File: config.mk
export PLATFORM = ihp-sg13g2
export DESIGN_NAME = triple_repeat_serializer_flat
export DESIGN_NICKNAME = d
export VERILOG_FILES = /design/src/rtl/triple_repeat_serializer_if.sv /design/src/rtl/triple_repeat_serializer.sv /design/src/flat_wrapper.sv
export SDC_FILE = /design/constraint.sdc
export NUM_CORES = 1
export LEC_CHECK = 0
export BUFFER_PORTS_ARGS = -buffer_cell sg13g2_buf_1
export CELL_PAD_IN_SITES_DETAIL_PLACEMENT = 1
export CELL_PAD_IN_SITES_GLOBAL_PLACEMENT = 2
export CORE_MARGIN = 24
export CORE_UTILIZATION = 36
export DETAILED_ROUTE_END_ITERATION = 8
export PLACE_DENSITY_LB_ADDON = 0.1
export SKIP_CTS_REPAIR_TIMING = 1
export SYNTH_ARGS = -nofsm -noshare
export SYNTH_HDL_FRONTEND = slang
export SYNTH_SLANG_ARGS = --single-unit
File: constraint.sdc
create_clock -name clk -period 1.07 [get_ports clk]
set_input_delay 0.0535 -clock clk [delete_from_list [all_inputs] [get_ports clk]]
set_output_delay 0.0535 -clock clk [all_outputs]
set_load 0.03 [all_outputs]
File: src/rtl/triple_repeat_serializer_if.sv
// Handshake and serial-output bundle for triple_repeat_serializer.
// master: word producer / frame consumer side. slave: the serializer.
interface triple_repeat_serializer_if #(
  parameter int NBITS = 8
);
  logic             in_val;
  logic             in_rdy;
  logic [NBITS-1:0] in_data;
  logic             out_val;
  logic             out_bit;
  logic             out_first;
  logic             out_last;

  modport master (
    output in_val, in_data,
    input  in_rdy, out_val, out_bit, out_first, out_last
  );

  modport slave (
    input  in_val, in_data,
    output in_rdy, out_val, out_bit, out_first, out_last
  );
endinterface

File: src/rtl/triple_repeat_serializer.sv
// Repetition-coded serializer: each word is sent LSB first, every bit held
// for 3 cycles so a majority-of-3 receiver can vote it back.
// Optional macro TRIPLE_REPEAT_SERIALIZER_PARITY_EN appends an even-parity
// symbol (also repeated 3 times) after the MSB.
// All outputs decode registered state only; in_val/in_data never reach them.
module triple_repeat_serializer #(
  parameter int NBITS = 8
) (
  input logic                         clk,
  input logic                         rst_n,
  triple_repeat_serializer_if.slave   bus
);

`ifdef TRIPLE_REPEAT_SERIALIZER_PARITY_EN
  localparam int NSYM = NBITS + 1;
`else
  localparam int NSYM = NBITS;
`endif
  localparam int             IW       = $clog2(NBITS + 2);
  localparam logic [IW-1:0]  LAST_IDX = IW'(NSYM - 1);

  typedef enum logic {IDLE = 1'b0, SEND = 1'b1} state_t;

  state_t            state_q, state_d;
  logic [1:0]        rep_q, rep_d;
  logic [IW-1:0]     idx_q, idx_d;
  logic [NSYM-1:0]   sh_q, sh_d;
  logic              en_q;
  logic [NSYM-1:0]   load_w;
  logic              send, last_c, rdy, acc;

  // Word as loaded into the shift register (parity rides above the MSB).
`ifdef TRIPLE_REPEAT_SERIALIZER_PARITY_EN
  assign load_w = {^bus.in_data, bus.in_data};
`else
  assign load_w = bus.in_data;
`endif

  assign send   = (state_q == SEND);
  assign last_c = send && (rep_q == 2'd2) && (idx_q == LAST_IDX);
  // en_q masks ready through reset and the first edge after release.
  assign rdy    = en_q && (!send || last_c);
  assign acc    = bus.in_val && rdy;

  assign bus.in_rdy    = rdy;
  assign bus.out_val   = send;
  assign bus.out_bit   = send && sh_q[0];
  assign bus.out_first = send && (rep_q == 2'd0) && (idx_q == '0);
  assign bus.out_last  = last_c;

  // State, counters and shift register; async clear aborts any frame.
  always_ff @(posedge clk or negedge rst_n) begin
    if (!rst_n) begin
      state_q <= IDLE;
      rep_q   <= '0;
      idx_q   <= '0;
      sh_q    <= '0;
      en_q    <= 1'b0;
    end else begin
      state_q <= state_d;
      rep_q   <= rep_d;
      idx_q   <= idx_d;
      sh_q    <= sh_d;
      en_q    <= 1'b1;
    end
  end

  // Next state: 3 cycles per symbol, shift on the third, reload on accept.
  always_comb begin
    state_d = state_q;
    rep_d   = rep_q;
    idx_d   = idx_q;
    sh_d    = sh_q;
    case (state_q)
      IDLE: begin
        if (acc) begin
          state_d = SEND;
          rep_d   = '0;
          idx_d   = '0;
          sh_d    = load_w;
        end
      end
      SEND: begin
        if (rep_q == 2'd2) begin
          rep_d = '0;
          if (idx_q == LAST_IDX) begin
            idx_d = '0;
            if (acc) begin
              sh_d = load_w;
            end else begin
              state_d = IDLE;
              sh_d    = '0;
            end
          end else begin
            idx_d = idx_q + IW'(1);
            sh_d  = sh_q >> 1;
          end
        end else begin
          rep_d = rep_q + 2'd1;
        end
      end
      default: state_d = IDLE;
    endcase
  end

endmodule

File: src/flat_wrapper.sv
// flat-port wrapper written by rule: the top's interface ports become plain ports
module triple_repeat_serializer_flat 
#(
  parameter int NBITS = 8
)
  (clk, rst_n, bus_in_val, bus_in_data, bus_in_rdy, bus_out_val, bus_out_bit, bus_out_first, bus_out_last);
  triple_repeat_serializer_if #(.NBITS(NBITS)) bus_i ();
  input logic clk;
  input logic rst_n;
  input wire logic [$bits(bus_i.in_val)-1:0] bus_in_val;
  input wire logic [$bits(bus_i.in_data)-1:0] bus_in_data;
  output wire logic [$bits(bus_i.in_rdy)-1:0] bus_in_rdy;
  output wire logic [$bits(bus_i.out_val)-1:0] bus_out_val;
  output wire logic [$bits(bus_i.out_bit)-1:0] bus_out_bit;
  output wire logic [$bits(bus_i.out_first)-1:0] bus_out_first;
  output wire logic [$bits(bus_i.out_last)-1:0] bus_out_last;
  assign bus_i.in_val = bus_in_val;
  assign bus_i.in_data = bus_in_data;
  assign bus_in_rdy = bus_i.in_rdy;
  assign bus_out_val = bus_i.out_val;
  assign bus_out_bit = bus_i.out_bit;
  assign bus_out_first = bus_i.out_first;
  assign bus_out_last = bus_i.out_last;
  triple_repeat_serializer #(.NBITS(NBITS)) u_core (.clk(clk), .rst_n(rst_n), .bus(bus_i));
endmodule
* Word level (Yosys, flattened, before mapping) *
Index checks and enable logic that the tools add are counted.

storage, ports and cells
  register bits after elaboration = 16
  input bits = 11
  output and inout bits = 5
  word-level logic and storage cells = 40

cells by class
  add/sub/neg operators = 2
  equality and inequality tests = 4
  mux-type cells = 16
  bitwise operators = 1
  reductions and logical operators = 12

operators by type and width
  kind                                                              number
  8-bit 2-to-1 mux                                                  4
  8-bit case mux with 2 select lines                                1
  4-bit 2-to-1 mux                                                  3
  4-bit case mux with 2 select lines                                1
  1-bit logical AND                                                 7
  4-bit by 1-bit adder with 4-bit output (second input constant)    1
  4-bit by 3-bit == test with 1-bit output (second input constant)  1
  4-bit logical NOT                                                 1
  2-bit 2-to-1 mux                                                  2
  2-bit case mux with 2 select lines                                1
  1-bit 2-to-1 mux                                                  3
  2-bit by 1-bit adder with 2-bit output (second input constant)    1
  2-bit == test (second input constant)                             1
  2-bit logical NOT                                                 1
  2-bit by 1-bit != test with 1-bit output (second input constant)  1
  2-bit != test (second input constant)                             1
  1-bit case mux with 2 select lines                                1
  2-bit AND reduction                                               1
  1-bit logical NOT                                                 1
  1-bit logical OR                                                  1
  1-bit inverter                                                    1

* Logic depth before layout (Yosys ltp) *
Gate-level depths: netlist of run 1.

  depth after elaboration = 10
  gate-level depth with buffers = 5
  gate-level depth less buffers = 4

* Least setup slack after synthesis of run 1 *
No wires, ideal clock.

  path type = reg2reg
  start = register u_core.state_q (netlist: u_core.bus.out_val)
  end = register u_core.sh_q[0]
  setup time = 0.119 ns
  arrival = 0.923 ns
  data required time = 0.951 ns
  slack = 0.028 ns
  stages on the path, launching flop included = 6
  path buffers = 1
  cell sequence = dfrbpq_1 -> nand3b_1 -> o21ai_1 -> buf_2 -> mux2_1 -> a21o_1

on the way
  longest elaborated chain between the ends = 9
  elaborated cells on any way between the ends = 14

ends and longest elaborated chain
  item                                RTL line                        RTL
  start, declared                     triple_repeat_serializer.sv:24  state_t state_q, state_d;
  start signal, assigned              triple_repeat_serializer.sv:60  state_q <= state_d;
  1-bit logical AND (2 in series)     triple_repeat_serializer.sv:40  assign last_c = send && (rep_q == 2'd2) && (idx_q == LAST_IDX);
  1-bit logical OR                    triple_repeat_serializer.sv:42  assign rdy = en_q && (!send || last_c);
  1-bit logical AND                   triple_repeat_serializer.sv:42
  1-bit logical AND                   triple_repeat_serializer.sv:43  assign acc = bus.in_val && rdy;
  8-bit 2-to-1 mux                    triple_repeat_serializer.sv:88  if (acc) begin
  8-bit 2-to-1 mux                    triple_repeat_serializer.sv:86  if (idx_q == LAST_IDX) begin
  8-bit 2-to-1 mux                    triple_repeat_serializer.sv:84  if (rep_q == 2'd2) begin
  8-bit case mux with 2 select lines  triple_repeat_serializer.sv:74  case (state_q)
  end signal, assigned                triple_repeat_serializer.sv:57  sh_q <= '0;
  end signal, assigned                triple_repeat_serializer.sv:63  sh_q <= sh_d;
  end, declared                       triple_repeat_serializer.sv:27  logic [NSYM-1:0] sh_q, sh_d;

Parallel ways exist; a longest one is shown, timed or not. The select of a mux whose other input is x is not followed.
A chain may end at the register's enable or synchronous reset.

* Worst setup path after layout of run 1 *
  start = register u_core.idx_q[1]
  end = output port bus_in_rdy

on the way
  longest elaborated chain between the ends = 4

ends and longest elaborated chain
  item                                      RTL line                        RTL
  start, declared                           triple_repeat_serializer.sv:26  logic [IW-1:0] idx_q, idx_d;
  start signal, assigned                    triple_repeat_serializer.sv:62  idx_q <= idx_d;
  4-bit by 3-bit == test with 1-bit output  triple_repeat_serializer.sv:40
  1-bit logical AND                         triple_repeat_serializer.sv:40
  1-bit logical OR                          triple_repeat_serializer.sv:42
  1-bit logical AND                         triple_repeat_serializer.sv:42
  end, declared                             flat_wrapper.sv:12              output wire logic [$bits(bus_i.in_rdy)-1:0] bus_in_rdy;

Every way passes these cells.

==> flow_summary_export.csv, run 1 <==
group,metric,value,unit
synthesis,synth.distinct_cells,22,
synthesis,synth_cells,88,
synthesis,synth_nets,99,
detailed_routing,first_pass_iters,3,
power,pwr-share-clk,0.106,
floorplan,ios,16,
synthesis,seq_area_frac_synth,0.517,
run,drv_cap,0,
floorplan,rows,16,
floorplan,n_tap_cell,0,
layout,fillers,281,
power,comb_power_share,0.347,
detailed_routing,wl,2920,µm
sta,slew_headroom,0.903,
floorplan,core,3920,µm²
grt,gr-total-overflow,0,
detailed_routing,detailroute.via_count,693,
setup_path,critical_path.max_fanout,3,
grt,grt_max_degree,9,
power,total_power,2.20,mW
setup_path,critPathLaunchType,"register",
grt,grt_pass1_vias,776,
layout,multiInputGateArea,670,µm²
cts,clk_pin_slew,0.05,ns
setup_path,cp_data_arrival_time,0.98,ns
power,seqPwrFrac,0.547,
place,io_buffer_count,15,
synthesis,netlist_top_cells_area,"dfrbpq_1, mux2_1, a21o_1, nand2_1, a21oi_1",
layout,layout-drive-gt1-share,0.162,
sta,whs,0.0373,ns
floorplan,die_h,113,µm
place,globalplace.congestion,0.502,
cts,htree_levels,2,
synthesis,syn_avg_cell_area,17.2,µm²
floorplan,start_util,0.387,
layout,seq_area,791,µm²
sta,finalClockSkew,0.00263,ns
status,status,"finished, final reports clean",
detailed_routing,routedWlPerCell,24.9,µm
grt,antenna_found_initial,0,
detailed_routing,viasPerCell,5.92,
power,intPower,1.57,mW
detailed_routing,post-route-drc-count,0,
layout,post-route-util,0.450,
cts,clock_sinks,16,
synthesis,netlist_area,1520,µm²
grt,grt_usage,0.0367,
sta,slew_violations,0,
sta,drv_fanout,0,
setup_path,end_kind,"primary output",
power,switching_power,622,µW
sta,min_period_over_period,0.964,
setup_path,worstSetupPathType,"register to primary output",
power,peakVddDrop,0.00745,V
floorplan,die_w,113,µm
synthesis,synth_commonest_cells,"dfrbpq_1, nand2_1, a21o_1, a21oi_1",
synthesis,ys_ff_latch,16,
synthesis,synthFlopType,"dfrbpq_1",
synthesis,yosysTopAreaCellShare,0.517,
synthesis,yosysMostFrequentCell,"dfrbpq_1",
cts,clock-root-buffer,"buf_2",
layout,diodes,0,
cts,cts_max_path_buffers,2,
power,netSwitchingFraction,0.283,
detailed_routing,drtIter0Drc,31,
sta,fin_crit,1.03,ns
layout,nets,130,
min_path,hp-class,"primary input to register",
sta,finalHoldViolCount,0,
sta,worst_pin_slew,0.244,ns
detailed_routing,postRouteAntennaNets,0,
power,power_density,1240,nW/µm²
setup_path,cp_data_required_time,1.02,ns
floorplan,dieArea,12700,µm²
power,p_leak,131,nW
sta,rsz0062_at_grt,"yes",
cts,clk_latency,0.19,ns
synthesis,yosys.area.top_type,"dfrbpq_1",
place,hpwl,2270,µm
cts,cts_tree,"done",
synthesis,ys_warn_count,1,
sta,finalSetupViolations,0,
layout,areaGrowthSynthToFinish,16.4,%
sta,fmax,970,MHz
cts,cts_buffers,5,
grt,grt_pass1_wl,4740,µm
routing by layer:
layer | routed length [µm] | vias to the layer above | global-route usage
Metal1 | - | 371 | -
Metal2 | 1550 | 320 | 0.0917
Metal3 | 1360 | 2 | 0.0587
Metal4 | 10 | 0 | 0
Metal5 | 0 | - | 0
cells by family (layout without fill, tap and decap cells):
kind of cell | Yosys count | after routing | share of synthesized area
xor+xnor | 1 | 1 | 0.00957
buf+inv | 8 | 37 | 0.0371
compound gates | 24 | 24 | 0.166
other cells | 1 | 1 | 0.00478
flops | 16 | 16 | 0.517
mux | 7 | 7 | 0.0837
simple gates | 31 | 31 | 0.182
power by group through the flow:
stage | Combinational (mW) | Sequential [mW] | Clock, mW
2_1_floorplan | 0.546 | 1.18 | 0
3_3_place_gp | 0.725 | 1.19 | 0
3_5_place_dp | 0.730 | 1.20 | 0
4_1_cts | 0.737 | 1.19 | 0.239
5_1_grt | 0.857 | 1.22 | 0.262
6_report | 0.763 | 1.20 | 0.233
flip-flops by register name, indices dropped and copies added, names as in the netlist:
register            count
u_core.bus.out_val      1
u_core.rep_q            2
u_core.idx_q            4
u_core.sh_q             8
u_core.en_q             1
layout by cell type (no fill, tap or decap):
cell type  instances
a21oi_2            1
dfrbpq_2           4
tiehi              1
nor2b_2            1
nor4_1             1
and2_1             3
buf_8              1
xnor2_1            1
nand2_1           12
nand4_1            1
and4_1             1
nand2_2            1
o21ai_1            7
buf_2             11
a21oi_1            8
inv_1              4
a21o_1             8
dfrbpq_1          12
mux2_1             7
nand3b_1           3
nor3_1             2
nor2_1             5
nand2b_1           1
buf_1             21
path summary, 6_finish.rpt:
path | cells past startpoint | slack (ns) | from | endpoint
worst min register to register | 2 | 0.31 | u_core.idx_q[3]$_DFFE_PN0P_ | u_core.idx_q[3]$_DFFE_PN0P_
worst max register to register | 5 | 0.09 | u_core.rep_q[0]$_DFFE_PN0P_ | u_core.sh_q[5]$_DFFE_PN0P_
worst min-delay path | 2 | 0.04 | bus_in_data[4] | u_core.sh_q[4]$_DFFE_PN0P_
worst max-delay path | 5 | 0.04 | u_core.idx_q[1]$_DFFE_PN0P_ | bus_in_rdy
max in group asynchronous | 2 | 0.75 | rst_n | u_core.idx_q[1]$_DFFE_PN0P_
min in group asynchronous | 2 | 0.29 | rst_n | u_core.idx_q[2]$_DFFE_PN0P_
area by class of cell:
class	count	share of cell area
multi-input cells	63	0.379
inverters	4	0.0123
flip-flops and latches	16	0.448
clock buffers	5	0.0257
tie cells	1	0.00411
repair buffers	28	0.131
critical path: stages, from the launching register on:
cell and delay, ns:
dfrbpq_2 0.20, nor2b_2 0.11, nand4_1 0.17, nand2_1 0.10
and2_1 0.12, buf_8 0.08
through the flow:
| stage | instance area [µm²] | cells | setup TNS [ns] | setup WS, ns |
|---|---|---|---|---|
| floorplan | 1520 | 88 | 0 | 0.0282 |
| global placement | 1680 | 111 | 0 | 0.0561 |
| detailed placement | 1680 | 111 | 0 | 0.0351 |
| CTS | 1720 | 116 | -0.0999 | -0.0731 |
| global route | 1770 | 117 | -0.0967 | -0.0533 |
| finish | 1770 | 117 | 0 | 0.0389 |
Note: power is estimated with default switching activity, not from simulation.
==> run 2, diff against run 1 <==
--- a/config.mk
+++ b/config.mk
@@ -11,8 +11,8 @@
 export CORE_MARGIN = 24
 export CORE_UTILIZATION = 36
 export DETAILED_ROUTE_END_ITERATION = 8
+export HOLD_SLACK_MARGIN = 0.05
 export PLACE_DENSITY_LB_ADDON = 0.1
-export SKIP_CTS_REPAIR_TIMING = 1
 export SYNTH_ARGS = -nofsm -noshare
 export SYNTH_HDL_FRONTEND = slang
 export SYNTH_SLANG_ARGS = --single-unit
==> flow_summary_export.csv, run 2 (synthesis gave the netlist of run 1 again) <==
group,metric,value,unit
layout,layout_common_cells,"buf_1, nand2_1, dfrbpq_1",
power,seqPwrFrac,0.542,
place,pre_cts_ws,0.0351,ns
setup_path,end_kind,"primary output",
detailed_routing,routedWlPerCell,24.1,µm
floorplan,start_util,0.387,
power,pwr-share-clk,0.106,
grt,grt_usage,0.0373,
cts,clk_latency,0.20,ns
grt,gr-total-overflow,0,
sta,setup_ws,0.0305,ns
setup_path,slowest_delay,0.20,ns
power,peakVddDrop,0.00747,V
cts,cts_max_path_buffers,2,
detailed_routing,wl_metal4,0,µm
power,switching_power,630,µW
layout,largest_reg_flops,8,
cts,cts_buffers,5,
place,io_buffer_count,15,
cts,clk_pin_slew,0.05,ns
grt,grtUsagemetal2,0.0951,
place,hpwl,2270,µm
detailed_routing,wl,3010,µm
grt,metal3_usage,0.0581,
setup_path,worstSetupPathType,"register to primary output",
floorplan,die_w,113,µm
grt,grt_pass1_wl,4840,µm
power,netSwitchingFraction,0.285,
floorplan,dieArea,12700,µm²
sta,rsz0062_at_grt,"yes",
detailed_routing,postRouteAntennaNets,0,
layout,reg.largest.list,"u_core.sh_q (8), u_core.idx_q (4), u_core.rep_q (2)",
setup_path,cpMaxStageDelayCell,"dfrbpq_2",
layout,largest-register,"u_core.sh_q",
detailed_routing,post-route-drc-count,0,
detailed_routing,drtIter0Drc,37,
min_path,hp-class,"primary input to register",
layout,layout-drive-gt1-share,0.136,
grt,antenna_found_initial,0,
power,p_leak,125,nW
power,power_density,1170,nW/µm²
detailed_routing,viasPerCell,5.82,
detailed_routing,detailroute.via_count,727,
floorplan,ios,16,
setup_path,critPathLaunchType,"register",
grt,grt_max_degree,9,
cts,htree_levels,2,
detailed_routing,wirelength_metal2,1640,µm
floorplan,rows,16,
sta,drv_fanout,0,
sta,finalClockSkew,0.00340,ns
sta,fin_crit,1.04,ns
cts,clock-root-buffer,"buf_2",
floorplan,n_tap_cell,0,
floorplan,die_h,113,µm
power,comb_power_share,0.351,
status,status,"finished, final reports clean",
layout,areaGrowthSynthToFinish,24.8,%
detailed_routing,first_pass_iters,3,
power,intPower,1.58,mW
cts,clock_sinks,16,
grt,grt_pass1_vias,791,
sta,min_period_over_period,0.972,
sta,finalSetupViolations,0,
floorplan,core,3920,µm²
setup_path,cp_cell_sequence,"nor2b_2 -> nand4_1 -> nand2_1 -> and2_1 -> buf_8",
place,globalplace.congestion,0.502,
grt,grt-busiest-layer,"Metal2",
layout,diodes,0,
sta,worst_pin_slew,0.239,ns
run,drv_cap,0,
layout,nets,138,
setup_path,cp_data_required_time,1.02,ns
setup_path,critical_path.max_fanout,3,
sta,whs,0.219,ns
sta,finalHoldViolCount,0,
cts,cts_tree,"done",
setup_path,cp_data_arrival_time,0.99,ns
sta,slew_violations,0,
detailed_routing,dr_wl_metal3,1380,µm
layout,final_common_cell,"buf_1",
sta,slew_headroom,0.905,
grt,grt_use_metal4,0,
sta,fmax,962,MHz
==> run 2: changes by cell type in the layout (fill, tap and decap cells not counted) <==
cell and change:
dlygate4sd3_1 +8, buf_1 +2, buf_2 -2
==> run 2: cell type report <==
class                   count  area, µm²
repair buffers             36        357
tie cells                   1       7.26
multi-input cells          63        670
inverters                   4       21.8
clock buffers               5       45.4
flip-flops and latches     16        791
fillers                   277       2030
==> run 2: critical path, delay by kind of cell (launching register included) <==
kind | cells | cell delay (ns)
AND/OR/NAND/NOR | 4 | 0.51
flip-flops | 1 | 0.20
buffers and inverters | 1 | 0.08
==> run 2: metal layers <==
layer	share of wire	vias to the layer above
Metal1	-	387
Metal4	0	0
Metal3	0.46	0
Metal2	0.54	340
Metal5	0	-
==> run 2: path summary, 6_finish.rpt <==
kind / from / endpoint / slack (ns) / cells past startpoint
min in group asynchronous: rst_n / u_core.idx_q[2]$_DFFE_PN0P_ / 0.29 / 2
setup / recovery: u_core.idx_q[1]$_DFFE_PN0P_ / bus_in_rdy / 0.03 / 5
hold / removal: bus_in_val / u_core.bus.out_val$_DFF_PN0_ / 0.22 / 4
hold reg to reg: u_core.idx_q[3]$_DFFE_PN0P_ / u_core.idx_q[3]$_DFFE_PN0P_ / 0.31 / 2
setup reg to reg: u_core.rep_q[0]$_DFFE_PN0P_ / u_core.sh_q[5]$_DFFE_PN0P_ / 0.08 / 5
max in group asynchronous: rst_n / u_core.sh_q[3]$_DFFE_PN0P_ / 0.76 / 2
==> run 2: through the flow <==
stage / utilization / cell area, µm² / power (mW) / setup TNS (ns) / instances
3_3_place_gp: 0.428 / 1680 / 1.92 / 0 / 111
5_1_grt: 0.483 / 1890 / 2.35 / -0.125 / 125
3_5_place_dp: 0.428 / 1680 / 1.93 / 0 / 111
4_1_cts: 0.475 / 1860 / 2.20 / 0 / 123
2_1_floorplan: - / 1520 / 1.73 / 0 / 88
6_report: 0.483 / 1890 / 2.21 / 0 / 125
==> run 2: timing repair <==
| item | CTS | global route |
|---|---|---|
| endpoints found under the hold margin | 7 | 1 |
| setup buffers | 0 | 1 |
| gates cloned | 0 | 0 |
| endpoints found under the setup margin | 2 | 10 |
| gates resized for setup | 6 | 5 |
| pin swaps | 2 | 1 |
| hold buffers | 7 | 1 |
==> run 2: power groups by stage <==
| stage | registers, mW | logic [mW] | clock network (mW) |
|---|---|---|---|
| finish | 1.20 | 0.777 | 0.235 |
| global route | 1.22 | 0.869 | 0.262 |
| CTS | 1.19 | 0.768 | 0.239 |
| detailed placement | 1.20 | 0.730 | 0 |
| global placement | 1.19 | 0.725 | 0 |
| floorplan | 1.18 | 0.546 | 0 |
